==> src/rtl/rvv_backend_retire_byte_merge_pkg.sv <==
// Shared retire-merge types: byte operand classification, merge FSM states, VRF write bundle.
// Byte classification is attached per byte by dispatch and consumed at retire.
package rvv_backend_retire_byte_merge_pkg;

  localparam int RVV_VLENB = 16;
  localparam int RVV_VLEN  = RVV_VLENB * 8;

  typedef enum logic [1:0] {
    BODY_ACTIVE   = 2'd0,
    BODY_INACTIVE = 2'd1,
    TAIL          = 2'd2,
    NOT_CHANGE    = 2'd3
  } BYTE_TYPE_t;

  typedef BYTE_TYPE_t [RVV_VLENB-1:0] UOP_OPN_BYTE_TYPE_t;

  typedef enum logic {
    IDLE  = 1'b0,
    ACCUM = 1'b1
  } RETIRE_MERGE_STATE_e;

  typedef struct packed {
    logic [4:0]           vd_addr;
    logic [RVV_VLEN-1:0]  data;
    logic [RVV_VLENB-1:0] we;
  } RETIRE_WR_t;

endpackage

==> src/rtl/rvv_backend_retire_byte_merge_if.sv <==
// Retire-to-VRF handshake bundle; master is the surrounding pipeline, slave is the merge block.
// Holds the ROB retire uop (valid/ready), the VRF write (valid/ready) and the busy flag.
interface rvv_backend_retire_byte_merge_if #(
  parameter int VLENB    = 16,
  parameter int VL_WIDTH = $clog2(VLENB*8)+1
);
  logic                  in_valid;
  logic                  in_ready;
  logic [4:0]            in_vd_addr;
  logic [VLENB*8-1:0]    in_result;
  logic [VLENB*8-1:0]    in_old_vd;
  logic [VLENB*2-1:0]    in_vd_type;
  logic [VLENB*8-1:0]    in_mask_strobe;
  logic                  in_vta;
  logic                  in_vma;
  logic                  in_mask_dst;
  logic                  in_last;
  logic [VL_WIDTH-1:0]   in_vl;
  logic                  out_valid;
  logic                  out_ready;
  logic [4:0]            out_vd_addr;
  logic [VLENB*8-1:0]    out_data;
  logic [VLENB-1:0]      out_we;
  logic                  busy;

  modport master (
    output in_valid, in_vd_addr, in_result, in_old_vd, in_vd_type, in_mask_strobe,
           in_vta, in_vma, in_mask_dst, in_last, in_vl, out_ready,
    input  in_ready, out_valid, out_vd_addr, out_data, out_we, busy
  );

  modport slave (
    input  in_valid, in_vd_addr, in_result, in_old_vd, in_vd_type, in_mask_strobe,
           in_vta, in_vma, in_mask_dst, in_last, in_vl, out_ready,
    output in_ready, out_valid, out_vd_addr, out_data, out_we, busy
  );

endinterface

==> src/rtl/rvv_backend_retire_byte_sel.sv <==
// One byte of retire data selection: byte class + vta/vma -> write data and enable.
// Purely combinational, no latency, no flow control.
module rvv_backend_retire_byte_sel
  import rvv_backend_retire_byte_merge_pkg::*;
(
  input  BYTE_TYPE_t  vd_type,
  input  logic [7:0]  result,
  input  logic [7:0]  old_vd,
  input  logic        vta,
  input  logic        vma,
  output logic [7:0]  data,
  output logic        we
);

  always_comb begin
    data = old_vd;
    we   = 1'b0;
    case (vd_type)
      BODY_ACTIVE: begin
        data = result;
        we   = 1'b1;
      end
      BODY_INACTIVE: begin
        if (vma) begin
          data = 8'hFF;
          we   = 1'b1;
        end
      end
      TAIL: begin
        if (vta) begin
          data = 8'hFF;
          we   = 1'b1;
        end
      end
      // NOT_CHANGE and any unknown encoding keep the old byte unwritten
      default: begin
        data = old_vd;
        we   = 1'b0;
      end
    endcase
  end

endmodule

==> src/rtl/rvv_backend_retire_byte_merge.sv <==
// Retire byte merge: applies vta/vma per byte and accumulates split mask-destination uops.
// One register stage (1-cycle latency); in_ready = !out_valid | out_ready, output holds while stalled.
module rvv_backend_retire_byte_merge
  import rvv_backend_retire_byte_merge_pkg::*;
#(
  parameter int VLENB    = RVV_VLENB,
  parameter int VL_WIDTH = $clog2(VLENB*8)+1
) (
  input  logic                            clk,
  input  logic                            rst_n,
  rvv_backend_retire_byte_merge_if.slave  rif
);

  localparam int VLEN = VLENB * 8;

  RETIRE_MERGE_STATE_e state_q, state_d;
  logic [VLEN-1:0]     acc_q, acc_d;
  logic [VLEN-1:0]     sacc_q, sacc_d;
  logic [4:0]          addr_q;
  RETIRE_WR_t          wr_q, wr_d;
  logic                out_valid_q;

  logic                accept;
  logic                mask_uop;
  logic                emit;
  logic [VL_WIDTH-1:0] vl;
  logic [VLEN-1:0]     acc_cur, sacc_cur, acc_mrg, sacc_mrg;
  logic [VLEN-1:0]     body, tail_fill, mask_data;
  logic [VLEN-1:0]     norm_data;
  logic [VLENB-1:0]    norm_we;

  assign rif.in_ready = !out_valid_q || rif.out_ready;
  assign accept       = rif.in_valid && rif.in_ready;
  assign mask_uop     = accept && rif.in_mask_dst;
  assign emit         = accept && (!rif.in_mask_dst || rif.in_last);
  assign vl           = rif.in_vl;

  for (genvar b = 0; b < VLENB; b++) begin : g_byte
    rvv_backend_retire_byte_sel u_byte_sel (
      .vd_type (BYTE_TYPE_t'(rif.in_vd_type[2*b +: 2])),
      .result  (rif.in_result[8*b +: 8]),
      .old_vd  (rif.in_old_vd[8*b +: 8]),
      .vta     (rif.in_vta),
      .vma     (rif.in_vma),
      .data    (norm_data[8*b +: 8]),
      .we      (norm_we[b])
    );
  end

  // The first uop of an instruction merges into cleared state even if stale bits linger.
  always_comb begin
    acc_cur   = (state_q == ACCUM) ? acc_q  : '0;
    sacc_cur  = (state_q == ACCUM) ? sacc_q : '0;
    acc_mrg   = acc_cur | (rif.in_result & rif.in_mask_strobe);
    sacc_mrg  = sacc_cur | rif.in_mask_strobe;
    body      = '0;
    for (int k = 0; k < VLEN; k++) begin
      body[k] = (k < int'(vl));
    end
    tail_fill = rif.in_vta ? '1 : rif.in_old_vd;
    mask_data = (body & ((sacc_mrg & acc_mrg) | (~sacc_mrg & rif.in_old_vd)))
              | (~body & tail_fill);
  end

  always_comb begin
    state_d = state_q;
    acc_d   = acc_q;
    sacc_d  = sacc_q;
    if (mask_uop) begin
      if (rif.in_last) begin
        state_d = IDLE;
        acc_d   = '0;
        sacc_d  = '0;
      end else begin
        state_d = ACCUM;
        acc_d   = acc_mrg;
        sacc_d  = sacc_mrg;
      end
    end
    wr_d.vd_addr = (state_q == ACCUM && rif.in_mask_dst) ? addr_q : rif.in_vd_addr;
    wr_d.data    = rif.in_mask_dst ? mask_data : norm_data;
    wr_d.we      = rif.in_mask_dst ? '1 : norm_we;
  end

  always_ff @(posedge clk or negedge rst_n) begin
    if (!rst_n) begin
      state_q <= IDLE;
      acc_q   <= '0;
      sacc_q  <= '0;
      addr_q  <= '0;
    end else begin
      state_q <= state_d;
      acc_q   <= acc_d;
      sacc_q  <= sacc_d;
      if (mask_uop && !rif.in_last && state_q == IDLE) begin
        addr_q <= rif.in_vd_addr;
      end
    end
  end

  always_ff @(posedge clk or negedge rst_n) begin
    if (!rst_n) begin
      out_valid_q <= 1'b0;
      wr_q        <= '0;
    end else if (emit) begin
      out_valid_q <= 1'b1;
      wr_q        <= wr_d;
    end else if (rif.out_ready) begin
      out_valid_q <= 1'b0;
    end
  end

  assign rif.out_valid   = out_valid_q;
  assign rif.out_vd_addr = wr_q.vd_addr;
  assign rif.out_data    = wr_q.data;
  assign rif.out_we      = wr_q.we;
  assign rif.busy        = (state_q == ACCUM);

  // An open mask accumulation only accepts further uops of the same mask instruction.
  a_accum_legal: assert property (@(posedge clk) disable iff (!rst_n)
    (state_q == ACCUM && rif.in_valid) |-> (rif.in_mask_dst && rif.in_vd_addr == addr_q));

  a_out_hold: assert property (@(posedge clk) disable iff (!rst_n)
    (out_valid_q && !rif.out_ready) |=> (out_valid_q && $stable(wr_q)));

endmodule

==> src/flat_wrapper.sv <==
// flat-port wrapper written by rule: the top's interface ports become plain ports
module rvv_backend_retire_byte_merge_flat import rvv_backend_retire_byte_merge_pkg::*;
#(
  parameter int VLENB    = RVV_VLENB,
  parameter int VL_WIDTH = $clog2(VLENB*8)+1
)
  (clk, rst_n, rif_in_valid, rif_in_vd_addr, rif_in_result, rif_in_old_vd, rif_in_vd_type, rif_in_mask_strobe, rif_in_vta, rif_in_vma, rif_in_mask_dst, rif_in_last, rif_in_vl, rif_out_ready, rif_in_ready, rif_out_valid, rif_out_vd_addr, rif_out_data, rif_out_we, rif_busy);
  rvv_backend_retire_byte_merge_if #(.VLENB(VLENB), .VL_WIDTH(VL_WIDTH)) rif_i ();
  input  logic clk;
  input  logic rst_n;
  input wire logic [$bits(rif_i.in_valid)-1:0] rif_in_valid;
  input wire logic [$bits(rif_i.in_vd_addr)-1:0] rif_in_vd_addr;
  input wire logic [$bits(rif_i.in_result)-1:0] rif_in_result;
  input wire logic [$bits(rif_i.in_old_vd)-1:0] rif_in_old_vd;
  input wire logic [$bits(rif_i.in_vd_type)-1:0] rif_in_vd_type;
  input wire logic [$bits(rif_i.in_mask_strobe)-1:0] rif_in_mask_strobe;
  input wire logic [$bits(rif_i.in_vta)-1:0] rif_in_vta;
  input wire logic [$bits(rif_i.in_vma)-1:0] rif_in_vma;
  input wire logic [$bits(rif_i.in_mask_dst)-1:0] rif_in_mask_dst;
  input wire logic [$bits(rif_i.in_last)-1:0] rif_in_last;
  input wire logic [$bits(rif_i.in_vl)-1:0] rif_in_vl;
  input wire logic [$bits(rif_i.out_ready)-1:0] rif_out_ready;
  output wire logic [$bits(rif_i.in_ready)-1:0] rif_in_ready;
  output wire logic [$bits(rif_i.out_valid)-1:0] rif_out_valid;
  output wire logic [$bits(rif_i.out_vd_addr)-1:0] rif_out_vd_addr;
  output wire logic [$bits(rif_i.out_data)-1:0] rif_out_data;
  output wire logic [$bits(rif_i.out_we)-1:0] rif_out_we;
  output wire logic [$bits(rif_i.busy)-1:0] rif_busy;
  assign rif_i.in_valid = rif_in_valid;
  assign rif_i.in_vd_addr = rif_in_vd_addr;
  assign rif_i.in_result = rif_in_result;
  assign rif_i.in_old_vd = rif_in_old_vd;
  assign rif_i.in_vd_type = rif_in_vd_type;
  assign rif_i.in_mask_strobe = rif_in_mask_strobe;
  assign rif_i.in_vta = rif_in_vta;
  assign rif_i.in_vma = rif_in_vma;
  assign rif_i.in_mask_dst = rif_in_mask_dst;
  assign rif_i.in_last = rif_in_last;
  assign rif_i.in_vl = rif_in_vl;
  assign rif_i.out_ready = rif_out_ready;
  assign rif_in_ready = rif_i.in_ready;
  assign rif_out_valid = rif_i.out_valid;
  assign rif_out_vd_addr = rif_i.out_vd_addr;
  assign rif_out_data = rif_i.out_data;
  assign rif_out_we = rif_i.out_we;
  assign rif_busy = rif_i.busy;
  rvv_backend_retire_byte_merge #(.VLENB(VLENB), .VL_WIDTH(VL_WIDTH)) u_core (.clk(clk), .rst_n(rst_n), .rif(rif_i));
endmodule
==> config.mk <==
export PLATFORM = asap7
export DESIGN_NAME = rvv_backend_retire_byte_merge_flat
export DESIGN_NICKNAME = d
export VERILOG_FILES = /design/src/rtl/rvv_backend_retire_byte_merge_pkg.sv /design/src/rtl/rvv_backend_retire_byte_merge_if.sv /design/src/rtl/rvv_backend_retire_byte_sel.sv /design/src/rtl/rvv_backend_retire_byte_merge.sv /design/src/flat_wrapper.sv
export SDC_FILE = /design/constraint.sdc
export NUM_CORES = 1
export LEC_CHECK = 0
export ABC_AREA = 1
export BUFFER_PORTS_ARGS = -buffer_cell BUFx4_ASAP7_75t_R
export CAP_MARGIN = 10
export CORE_UTILIZATION = 50
export CORNER = WC
export DETAILED_ROUTE_END_ITERATION = 7
export GPL_TIMING_DRIVEN = 1
export PLACE_DENSITY = 0.79
export SLEW_MARGIN = 20
export SYNTH_ARGS = -nofsm -noshare
export SYNTH_HDL_FRONTEND = slang
export SYNTH_HIERARCHICAL = 1
export SYNTH_MINIMUM_KEEP_SIZE = 0
export SYNTH_SLANG_ARGS = --single-unit
==> constraint.sdc <==
# times in ps, capacitances in fF
create_clock -name clk -period 725 [get_ports clk]
set_clock_uncertainty 20 [all_clocks]
set_input_delay 108.75 -clock clk [delete_from_list [all_inputs] [get_ports clk]]
set_output_delay 108.75 -clock clk [all_outputs]
set_load 3 [all_outputs]
==> out/results.ini, run 1 <==
[flow_run]
cap_violations=0

[timing]
drv_slew=0
worstMarginPinSlew_ps=284
fmax_mhz=1560
slew_headroom_pct=11.3
setup_violations=0
postLayoutSetupSlackWorst_ps=82.4
setup_tns_ps=0
rsz0062_at_grt=false
finalCritPeriodShare_pct=88.6
hold_viol=0
fin_crit_ps=643

[global_routing]
grt_use_m2_pct=32.8
grtUsageTotal_pct=14.7
grt_pass1_vias=38000
grt_busiest_layer=M2
grt_pass1_wl_um=22400
globalRoutem3Util_pct=30.1
grt_overflow_total=0
grt_max_degree=94
m4_usage_pct=4.55

[routing]
via_count=42200
routed_wl_um=15400
drtIter0Drc=895
first_pass_iters=5
drc=0
detail_route.wl_per_cell_um=2.82
ant_nets=0
routed_via_density=7.76

[floorplan]
die_w_um=35.1
core_mm2=0.00109
initial_core_util_pct=50.3
row_count=122
die_area_mm2=0.00123
die_h_um=35.1
io_pins=589

[yosys]
synth_top_area_cell=DFFASRHQNx1
synth_top_cell_area_share_pct=28.6
synth_cell_types=33
synth_area_leaders=DFFASRHQNx1 29%, NOR2x1 13%, AOI21x1 11%
synth_most_common_cell=NOR2x1
synth_area_um2=546
ys_dominant_reg_cell=DFFASRHQNx1
ys_seq_elements=412
synth_seq_area_share_pct=28.6
synthCells=4541
avgSynthCellArea_um2=0.120
yosysWarningCount=49
ys_async_sr_fraction_pct=100
yosys-top-cells-count=802 x NOR2x1, 772 x INVx1, 493 x AOI21x1

[clocking]
clock_latency_ps=147
h-tree-depth=1
root_buffer=BUFx8
cts_tree=done
clk_pin_slew_ps=24
post-cts-setup-buffers=0
cts_made_buffers=27
cts_sinks=412
clockBufferDepth=3

[setup_path]
worstPathArrival_ps=514
crit_fanout=52
slowest_stage=DFFASRHQNx1
critPathCaptureType=output port
crit_type=flip-flop to output port
crit_start=u_core/rif.busy
r2r_start=u_core/rif.busy
critPathLaunchType=flip-flop
path_cells=INVx6 -> BUFx5 -> BUFx4
cpPeakStageDelay_ps=122
required_ps=596

[worst_hold_path]
hp-start=rif_out_ready
hold_path.class=input pin to flip-flop

[placement]
dp_hpwl_um=11400
port-buffer-count=588
post-place-ws_ps=103
routabilityCongestion=0.591

[power_and_ir_drop]
cellLeakagePower_nw=5540
ir_drop_mv=1.73
pwr_density_cell_mw_per_mm2=2940

[layout]
drive_above_1_share_pct=20.0
area_growth_pct=10.4
diodes=0
nets=5558

[run_status]
status=finished, final reports clean

cells in the final DEF (no fill, tap or decap), drive strengths merged, types with 16 or more instances in the layout:
master / Yosys / final
AOI22: 32 / 32
DFFASRHQN: 412 / 412
AND2: 56 / 56
OAI21: 343 / 343
AOI21: 493 / 493
AO22: 41 / 41
TIEHI: 1 / 412
INV: 811 / 813
OA21: 36 / 36
NAND2: 381 / 381
OA22: 16 / 16
AO21: 123 / 123
AO32: 256 / 256
BUF: 547 / 731
NOR2: 811 / 811
NOR3: 129 / 129
OR3: 18 / 18
power breakdown:
part	internal (W)	switching, W	total (W)	leakage (nW)
sequential	0.000528	0.0000300	0.000559	932
clock	0.000246	0.000200	0.000447	233
combinational	0.000295	0.000467	0.000766	4380
routing by layer:
metal	routed length [µm]	vias to the layer above
M1	-	15200
M5	781	6
M6	2	2
M2	5030	23000
M3	7510	3640
M4	2050	485
M7	1	-
sequential cells by signal, indices dropped and copies added (netlist names):
signal,cells
u_core/acc_q,128
u_core/addr_q,5
u_core/rif.busy,1
u_core/rif.out_data,128
u_core/rif.out_valid,1
u_core/rif.out_vd_addr,5
u_core/rif.out_we,16
u_core/sacc_q,128
worst max-delay path, delay by kind of cell, from the launching register on:
family,cells,cell delay (ps)
buffers and inverters,3,234
DFF,1,122
per-stage QoR:
step           instances  utilization [%]  area [µm²]  hold WS (ps)  power (W)
2_1_floorplan       4952                -         564          60.2    0.00116
3_3_place_gp        5377             54.1         588          63.5    0.00131
3_5_place_dp        5386             54.3         590          64.6    0.00132
4_1_cts             5440             55.4         602         0.181    0.00176
5_1_grt             5444             55.5         603          1.31    0.00182
6_report            5444             55.5         603          10.7    0.00177
timing repair:
action	CTS	global route
hold buffers	8	0
endpoints found under the hold margin	59	0
endpoints found under the setup margin	0	0
cells by family (layout without fill, tap and decap cells):
group / after synthesis / after routing / share of synthesized area, %
and+or+nand+nor: 1415 / 1415 / 26.3
buffers and inverters: 1358 / 1544 / 16.5
AOI/OAI and AO/OA: 1355 / 1355 / 28.6
DFF: 412 / 412 / 28.6
other: 1 / 412 / 0.00801
area by class of cell:
cell class | count | area [µm²]
clock buffer | 44 | 10.9
clock inverter | 2 | 0.160
fill | 5615 | 484
inverter | 811 | 37.3
multi-input combinational | 2770 | 300
sequential | 412 | 156
tap | 306 | 8.92
tie | 412 | 18.0
timing repair buffer | 687 | 71.6
path summary, 6_finish.rpt:
path                                            endpoint  slack [ps]  cells past startpoint
worst max-delay path                            rif_busy          82                      3
worst min-delay path                u_core/rif.out_valid          11                      4
worst max register to register   u_core/rif.out_data[63]         134                      7
worst min register to register  u_core/rif.out_data[127]          66                      1
max in group asynchronous             u_core/sacc_q[107]         520                      5
min in group asynchronous              u_core/sacc_q[60]          21                      3
Power figures use the tool's default switching activity.
==> run 2, diff against run 1 <==
- GPL_TIMING_DRIVEN: 1 -> 0
- SETUP_SLACK_MARGIN: default -> 20.0
==> run 2 against run 1 <==
  * Critical path type unchanged
  * Fmax decreased by 4.2%
  * Cell area increased by 6.8%
  * Worst setup slack got worse by 28 ps
  * Sequential power about the same
  * Combinational power increased by 13%
==> out/results.ini, run 2 (synthesis results as in run 1) <==
[layout]
nets=5981  ; +7.6%
layout_commonest_cell=NOR2x1
multi_input_area_um2=300  ; unchanged
final_cell_count_no_fill=5869  ; +7.8%
diodes=0  ; unchanged
seq_area_um2=156  ; unchanged
fillCellCount=5927  ; +5.6%
most-common-layout-cells=802 x NOR2x1, 772 x INVx1, 549 x BUFx4
area_growth_pct=17.9
drive_above_1_share_pct=26.1  ; +6.1 points

[global_routing]
grt_pass1_vias=39700  ; +4.6%
grt_overflow_total=0  ; unchanged
grt_pass1_wl_um=25700  ; +14%
grt_max_degree=77  ; -18%
grtUsageTotal_pct=17.6  ; +2.9 points

[routing]
wl_m3_um=8690  ; +16%
first_pass_iters=7  ; +2
via_count=45500  ; +7.6%
highest_layer=M7
drtIter0Drc=1023  ; +14%
routed_wl_um=18500  ; +20%
drc=0  ; unchanged
routedLengthm2_um=5780  ; +15%
detail_route.wl_per_cell_um=3.15  ; +12%
ant_nets=0  ; unchanged
routed_via_density=7.75  ; -0.19%
routed-wl-m4_um=2910  ; +42%

[run_status]
status=finished, final reports clean

[timing]
fmax_mhz=1490  ; -4.2%
slew_headroom_pct=20.1  ; +8.9 points
worstMarginPinSlew_ps=256  ; -28.4 ps
postLayoutSetupSlackWorst_ps=54.3  ; -28.1 ps
rsz0062_at_grt=false
fin_crit_ps=671  ; +28.1 ps
hold_viol=0  ; unchanged
drv_slew=0  ; unchanged
setup_tns_ps=0  ; unchanged
finalCritPeriodShare_pct=92.5  ; +3.9 points
setup_violations=0  ; unchanged
whs_ps=6.54  ; -4.17 ps

[placement]
port-buffer-count=548  ; -6.8%
dp_hpwl_um=14200  ; +25%
routabilityCongestion=0.632  ; +6.9%
placedCellCount=5814  ; +7.9%
post-place-ws_ps=117  ; +14.2 ps

[clocking]
cts_tree=done
cts_made_buffers=26  ; -3.7%
clockBufferDepth=3  ; unchanged
root_buffer=BUFx8
h-tree-depth=1  ; unchanged
cts_sinks=412  ; unchanged
cts_hold_buffers=8  ; unchanged
clk_pin_slew_ps=25  ; about the same
clock_latency_ps=149  ; about the same
post-cts-setup-buffers=0  ; unchanged

[power_and_ir_drop]
cellLeakagePower_nw=6370  ; +15%
pwr_density_cell_mw_per_mm2=2900  ; -1.3%
sequentialPowerShare_pct=29.9  ; -1.7 points
p_sw_share_pct=40.0  ; +0.71 points
total_power_w=0.00187  ; +5.4%
power_frac_clock_pct=23.9  ; -1.3 points
internal_power_w=0.00111  ; +4.1%
ir_drop_mv=1.77  ; +2.5%
p_comb_share_pct=46.2  ; +3.0 points
p_switching_w=0.000748  ; +7.3%

[floorplan]
die_h_um=35.1  ; unchanged
initial_core_util_pct=50.3  ; unchanged
row_count=122  ; unchanged
die_area_mm2=0.00123  ; unchanged
core_mm2=0.00109  ; unchanged
die_w_um=35.1  ; unchanged
io_pins=589  ; unchanged

[setup_path]
critPathCaptureType=output port
cpPeakStageDelay_ps=105  ; -17 ps
slowest_stage=DFFASRHQNx1
path_common_cell=BUFx2
crit_fanout=10  ; -81%
cp_top_family=buffers and inverters
worstPathArrival_ps=542  ; +28 ps
crit_type=flip-flop to output port
required_ps=596  ; about the same
path_buf_inv=4  ; +1
path_cells=INVx2 -> BUFx2 -> BUFx2 -> BUFx4
critPathLaunchType=flip-flop

[flow_run]
cap_violations=0  ; unchanged

[worst_hold_path]
hold_path.class=input pin to flip-flop

## run 2: changes by cell type in the layout (fill, tap and decap cells not counted), sizes merged
cell	before	now
CKINVDC	0	1
BUF	731	1151
INV	813	817
## run 2: final cells by class
| type | instances | area share (%) |
|---|---|---|
| buffer | 547 | 8.24 |
| clock buffer | 40 | 1.58 |
| clock inverter | 7 | 0.143 |
| inverter | 811 | 5.75 |
| multi-input combinational | 2770 | 46.6 |
| sequential | 412 | 24.2 |
| tap | 306 | 1.39 |
| tie | 412 | 2.80 |
| timing repair buffer | 564 | 9.30 |
## run 2: through the flow
| stage | utilization (%) | instance area, µm² |
|---|---|---|
| 6_report | 59.3 | 644 |
| 2_1_floorplan | - | 564 |
| 4_1_cts | 59.3 | 644 |
| 3_5_place_dp | 58.2 | 632 |
| 5_1_grt | 59.3 | 644 |
| 3_3_place_gp | 57.9 | 629 |
## run 2: final timing paths
check | from | to | slack (ps) | depth (start not counted)
setup / recovery | u_core/rif.busy | rif_busy | 54 | 4
hold / removal | rif_out_ready | u_core/rif.out_valid | 7 | 4
setup reg to reg | u_core/rif.out_valid | u_core/rif.out_data[49] | 143 | 8
hold reg to reg | u_core/rif.out_data[111] | u_core/rif.out_data[111] | 64 | 1
max in group asynchronous | rst_n | u_core/acc_q[115] | 469 | 5
min in group asynchronous | rst_n | u_core/rif.out_data[73] | 25 | 4
## run 2: layer usage
metal / GRT usage (%) / vias up
M6: 0.0403 / 2
M1: - / 16000
M5: 5.98 / 10
M2: 37.8 / 24800
M7: 0 / -
M4: 7.58 / 579
M3: 34.9 / 4104
## run 2: worst register-to-register path: cells and delay by family, from the launching register on
family,cells,stage delay (ps)
buf+inv,4,272
flops,1,96
simple gates,2,80
compound gates,2,71
## run 2: power groups by stage
stage	Clock, W	Sequential [W]	Combinational [W]
floorplan	0	0.000564	0.000595
CTS	0.000442	0.000558	0.000853
global placement	0	0.000569	0.000837
global route	0.000460	0.000562	0.000892
finish	0.000447	0.000558	0.000862
detailed placement	0	0.000567	0.000849
==> run 3, diff against run 2 <==
- BUFFER_PORTS_ARGS: -buffer_cell BUFx4_ASAP7_75t_R -> -buffer_cell BUFx2_ASAP7_75t_R
- PLACE_DENSITY: 0.79 -> 0.82
- clock period: 725 -> 570 ps (I/O delays scaled with it)
==> run 3 against run 2 <==
  * Combinational power rose by 25%
  * Die area did not move
  * Cell area rose by 0.93%
  * Sequential share of layout area fell by 0.22 points
  * Critical path depth rose by 5
==> out/results.ini, run 3 (synthesis results as in run 1) <==
[run_status]
status=finished, final reports clean

[clocking]
clockBufferDepth=3  ; unchanged
cts_tree=done
cts_made_buffers=27  ; +3.8%
root_buffer=BUFx8
cts_sinks=412  ; unchanged
clk_pin_slew_ps=25  ; about the same
h-tree-depth=1  ; unchanged
clock_latency_ps=150  ; about the same

[layout]
most-common-layout-cells=1277 x BUFx2, 802 x NOR2x1, 772 x INVx1
final_cell_count_no_fill=6161  ; +5.0%
area_growth_pct=19.0
nets=6275  ; +4.9%
drive_above_1_share_pct=29.8  ; +3.7 points
layout_commonest_cell=BUFx2
diodes=0  ; unchanged

[routing]
ant_nets=0  ; unchanged
drc=0  ; unchanged
first_pass_iters=4  ; -3
routed_wl_um=18800  ; +1.7%
detail_route.wl_per_cell_um=3.05  ; -3.1%
via_count=47000  ; +3.3%
routed_via_density=7.62  ; -1.6%
drtIter0Drc=841  ; -18%

[placement]
port-buffer-count=548  ; unchanged
post-place-ws_ps=-11.9  ; -129 ps
placedCellCount=5816  ; +0.034%
dp_hpwl_um=14300  ; +0.67%
routabilityCongestion=0.641  ; +1.5%

[setup_path]
critPathLaunchType=flip-flop
required_ps=670  ; +73 ps
cpPeakStageDelay_ps=110  ; +6 ps
crit_fanout=10  ; unchanged
path_cells=INVx2 -> BUFx2 -> BUFx3 -> AOI21x1 -> AND2x2 -> OAI22x1 -> NAND2x1 -> AOI21x1 -> BUFx2
critPathCaptureType=flip-flop
worstPathArrival_ps=656  ; +114 ps
slowest_stage=DFFASRHQNx1
crit_type=flip-flop to flip-flop

[timing]
postLayoutSetupSlackWorst_ps=13.9  ; -40.5 ps
drv_slew=0  ; unchanged
setup_violations=0  ; unchanged
slew_headroom_pct=19.1  ; -1.0 points
fin_crit_ps=556
finalCritPeriodShare_pct=97.6
fmax_mhz=1800
worstMarginPinSlew_ps=259  ; +3.34 ps
rsz0062_at_grt=true
hold_viol=0  ; unchanged

[power_and_ir_drop]
ir_drop_mv=2.38  ; +34%
cellLeakagePower_nw=6300  ; -1.2%
pwr_density_cell_mw_per_mm2=3610  ; +24%
total_power_w=0.00235  ; +26%

[global_routing]
grt_pass1_wl_um=26300  ; +2.5%
grt_overflow_total=0  ; unchanged
grt_pass1_vias=42400  ; +6.8%
grtUsageTotal_pct=17.9  ; +0.33 points
grt_max_degree=56  ; -27%

[flow_run]
cap_violations=0  ; unchanged

[floorplan]
io_pins=589  ; unchanged
die_h_um=35.1  ; unchanged
row_count=122  ; unchanged
core_mm2=0.00109  ; unchanged
die_w_um=35.1  ; unchanged
die_area_mm2=0.00123  ; unchanged
initial_core_util_pct=50.3  ; unchanged

[worst_hold_path]
hold_path.class=input pin to flip-flop

[run 3: cell type report]
type                       instances  area [µm²]
fill                            5736         437
tie                              412        18.0
multi-input combinational       2770         300
clock buffer                      37        9.72
timing repair buffer             857        66.1
inverter                         811        37.0
sequential                       412         156
clock inverter                     9       0.991
buffer                           547        53.3
tap                              306        8.92
[run 3: final timing paths]
check	from	slack, ps	cells past startpoint	to
min	rif_in_mask_strobe[48]	8	5	u_core/rif.out_data[48]
max	u_core/rif.busy	14	9	u_core/rif.out_data[0]
min reg2reg	u_core/rif.out_data[127]	64	1	u_core/rif.out_data[127]
max reg2reg	u_core/rif.busy	14	9	u_core/rif.out_data[0]
max in group asynchronous	rst_n	285	6	u_core/rif.out_data[56]
min in group asynchronous	rst_n	8	4	u_core/rif.out_data[122]
[run 3: repair_timing]
action / 4_1_cts / 5_1_grt
setup buffers: 1 / 0
gates resized for setup: 7 / 3
endpoints found under the hold margin: 323 / 1
endpoints found under the setup margin: 19 / 46
hold buffers: 297 / 1
[run 3: through the flow]
step	hold WS, ps	instance area (µm²)	setup TNS [ps]	util (%)
finish	7.61	650	0	59.8
global placement	63.2	613	-413058	56.4
detailed placement	64.1	617	-15.3	56.8
global route	0.219	650	0	59.8
CTS	0.0566	650	0	59.8
floorplan	37.3	564	0	-
[run 3: critical path, delay by kind of cell, from the launching register on]
family	cells	cell delay [ps]
compound gates	3	88
buf+inv	4	229
flops	1	110
simple gates	2	67
[run 3: routing by layer]
| metal | track usage, % | routed length (µm) | part of all wire (%) |
|---|---|---|---|
| M6 | 0.141 | 29 | 0.15 |
| M3 | 35.6 | 8790 | 47 |
| M7 | 0.235 | 30 | 0.16 |
| M5 | 6.87 | 1210 | 6.4 |
| M4 | 7.57 | 3030 | 16 |
| M2 | 37.8 | 5710 | 30 |
[run 3: where the power goes]
part / internal (W) / switching [W]
clock network: 0.000287 / 0.000265
registers: 0.000672 / 0.0000376
logic: 0.000422 / 0.000657
total: 0.00138 / 0.000959
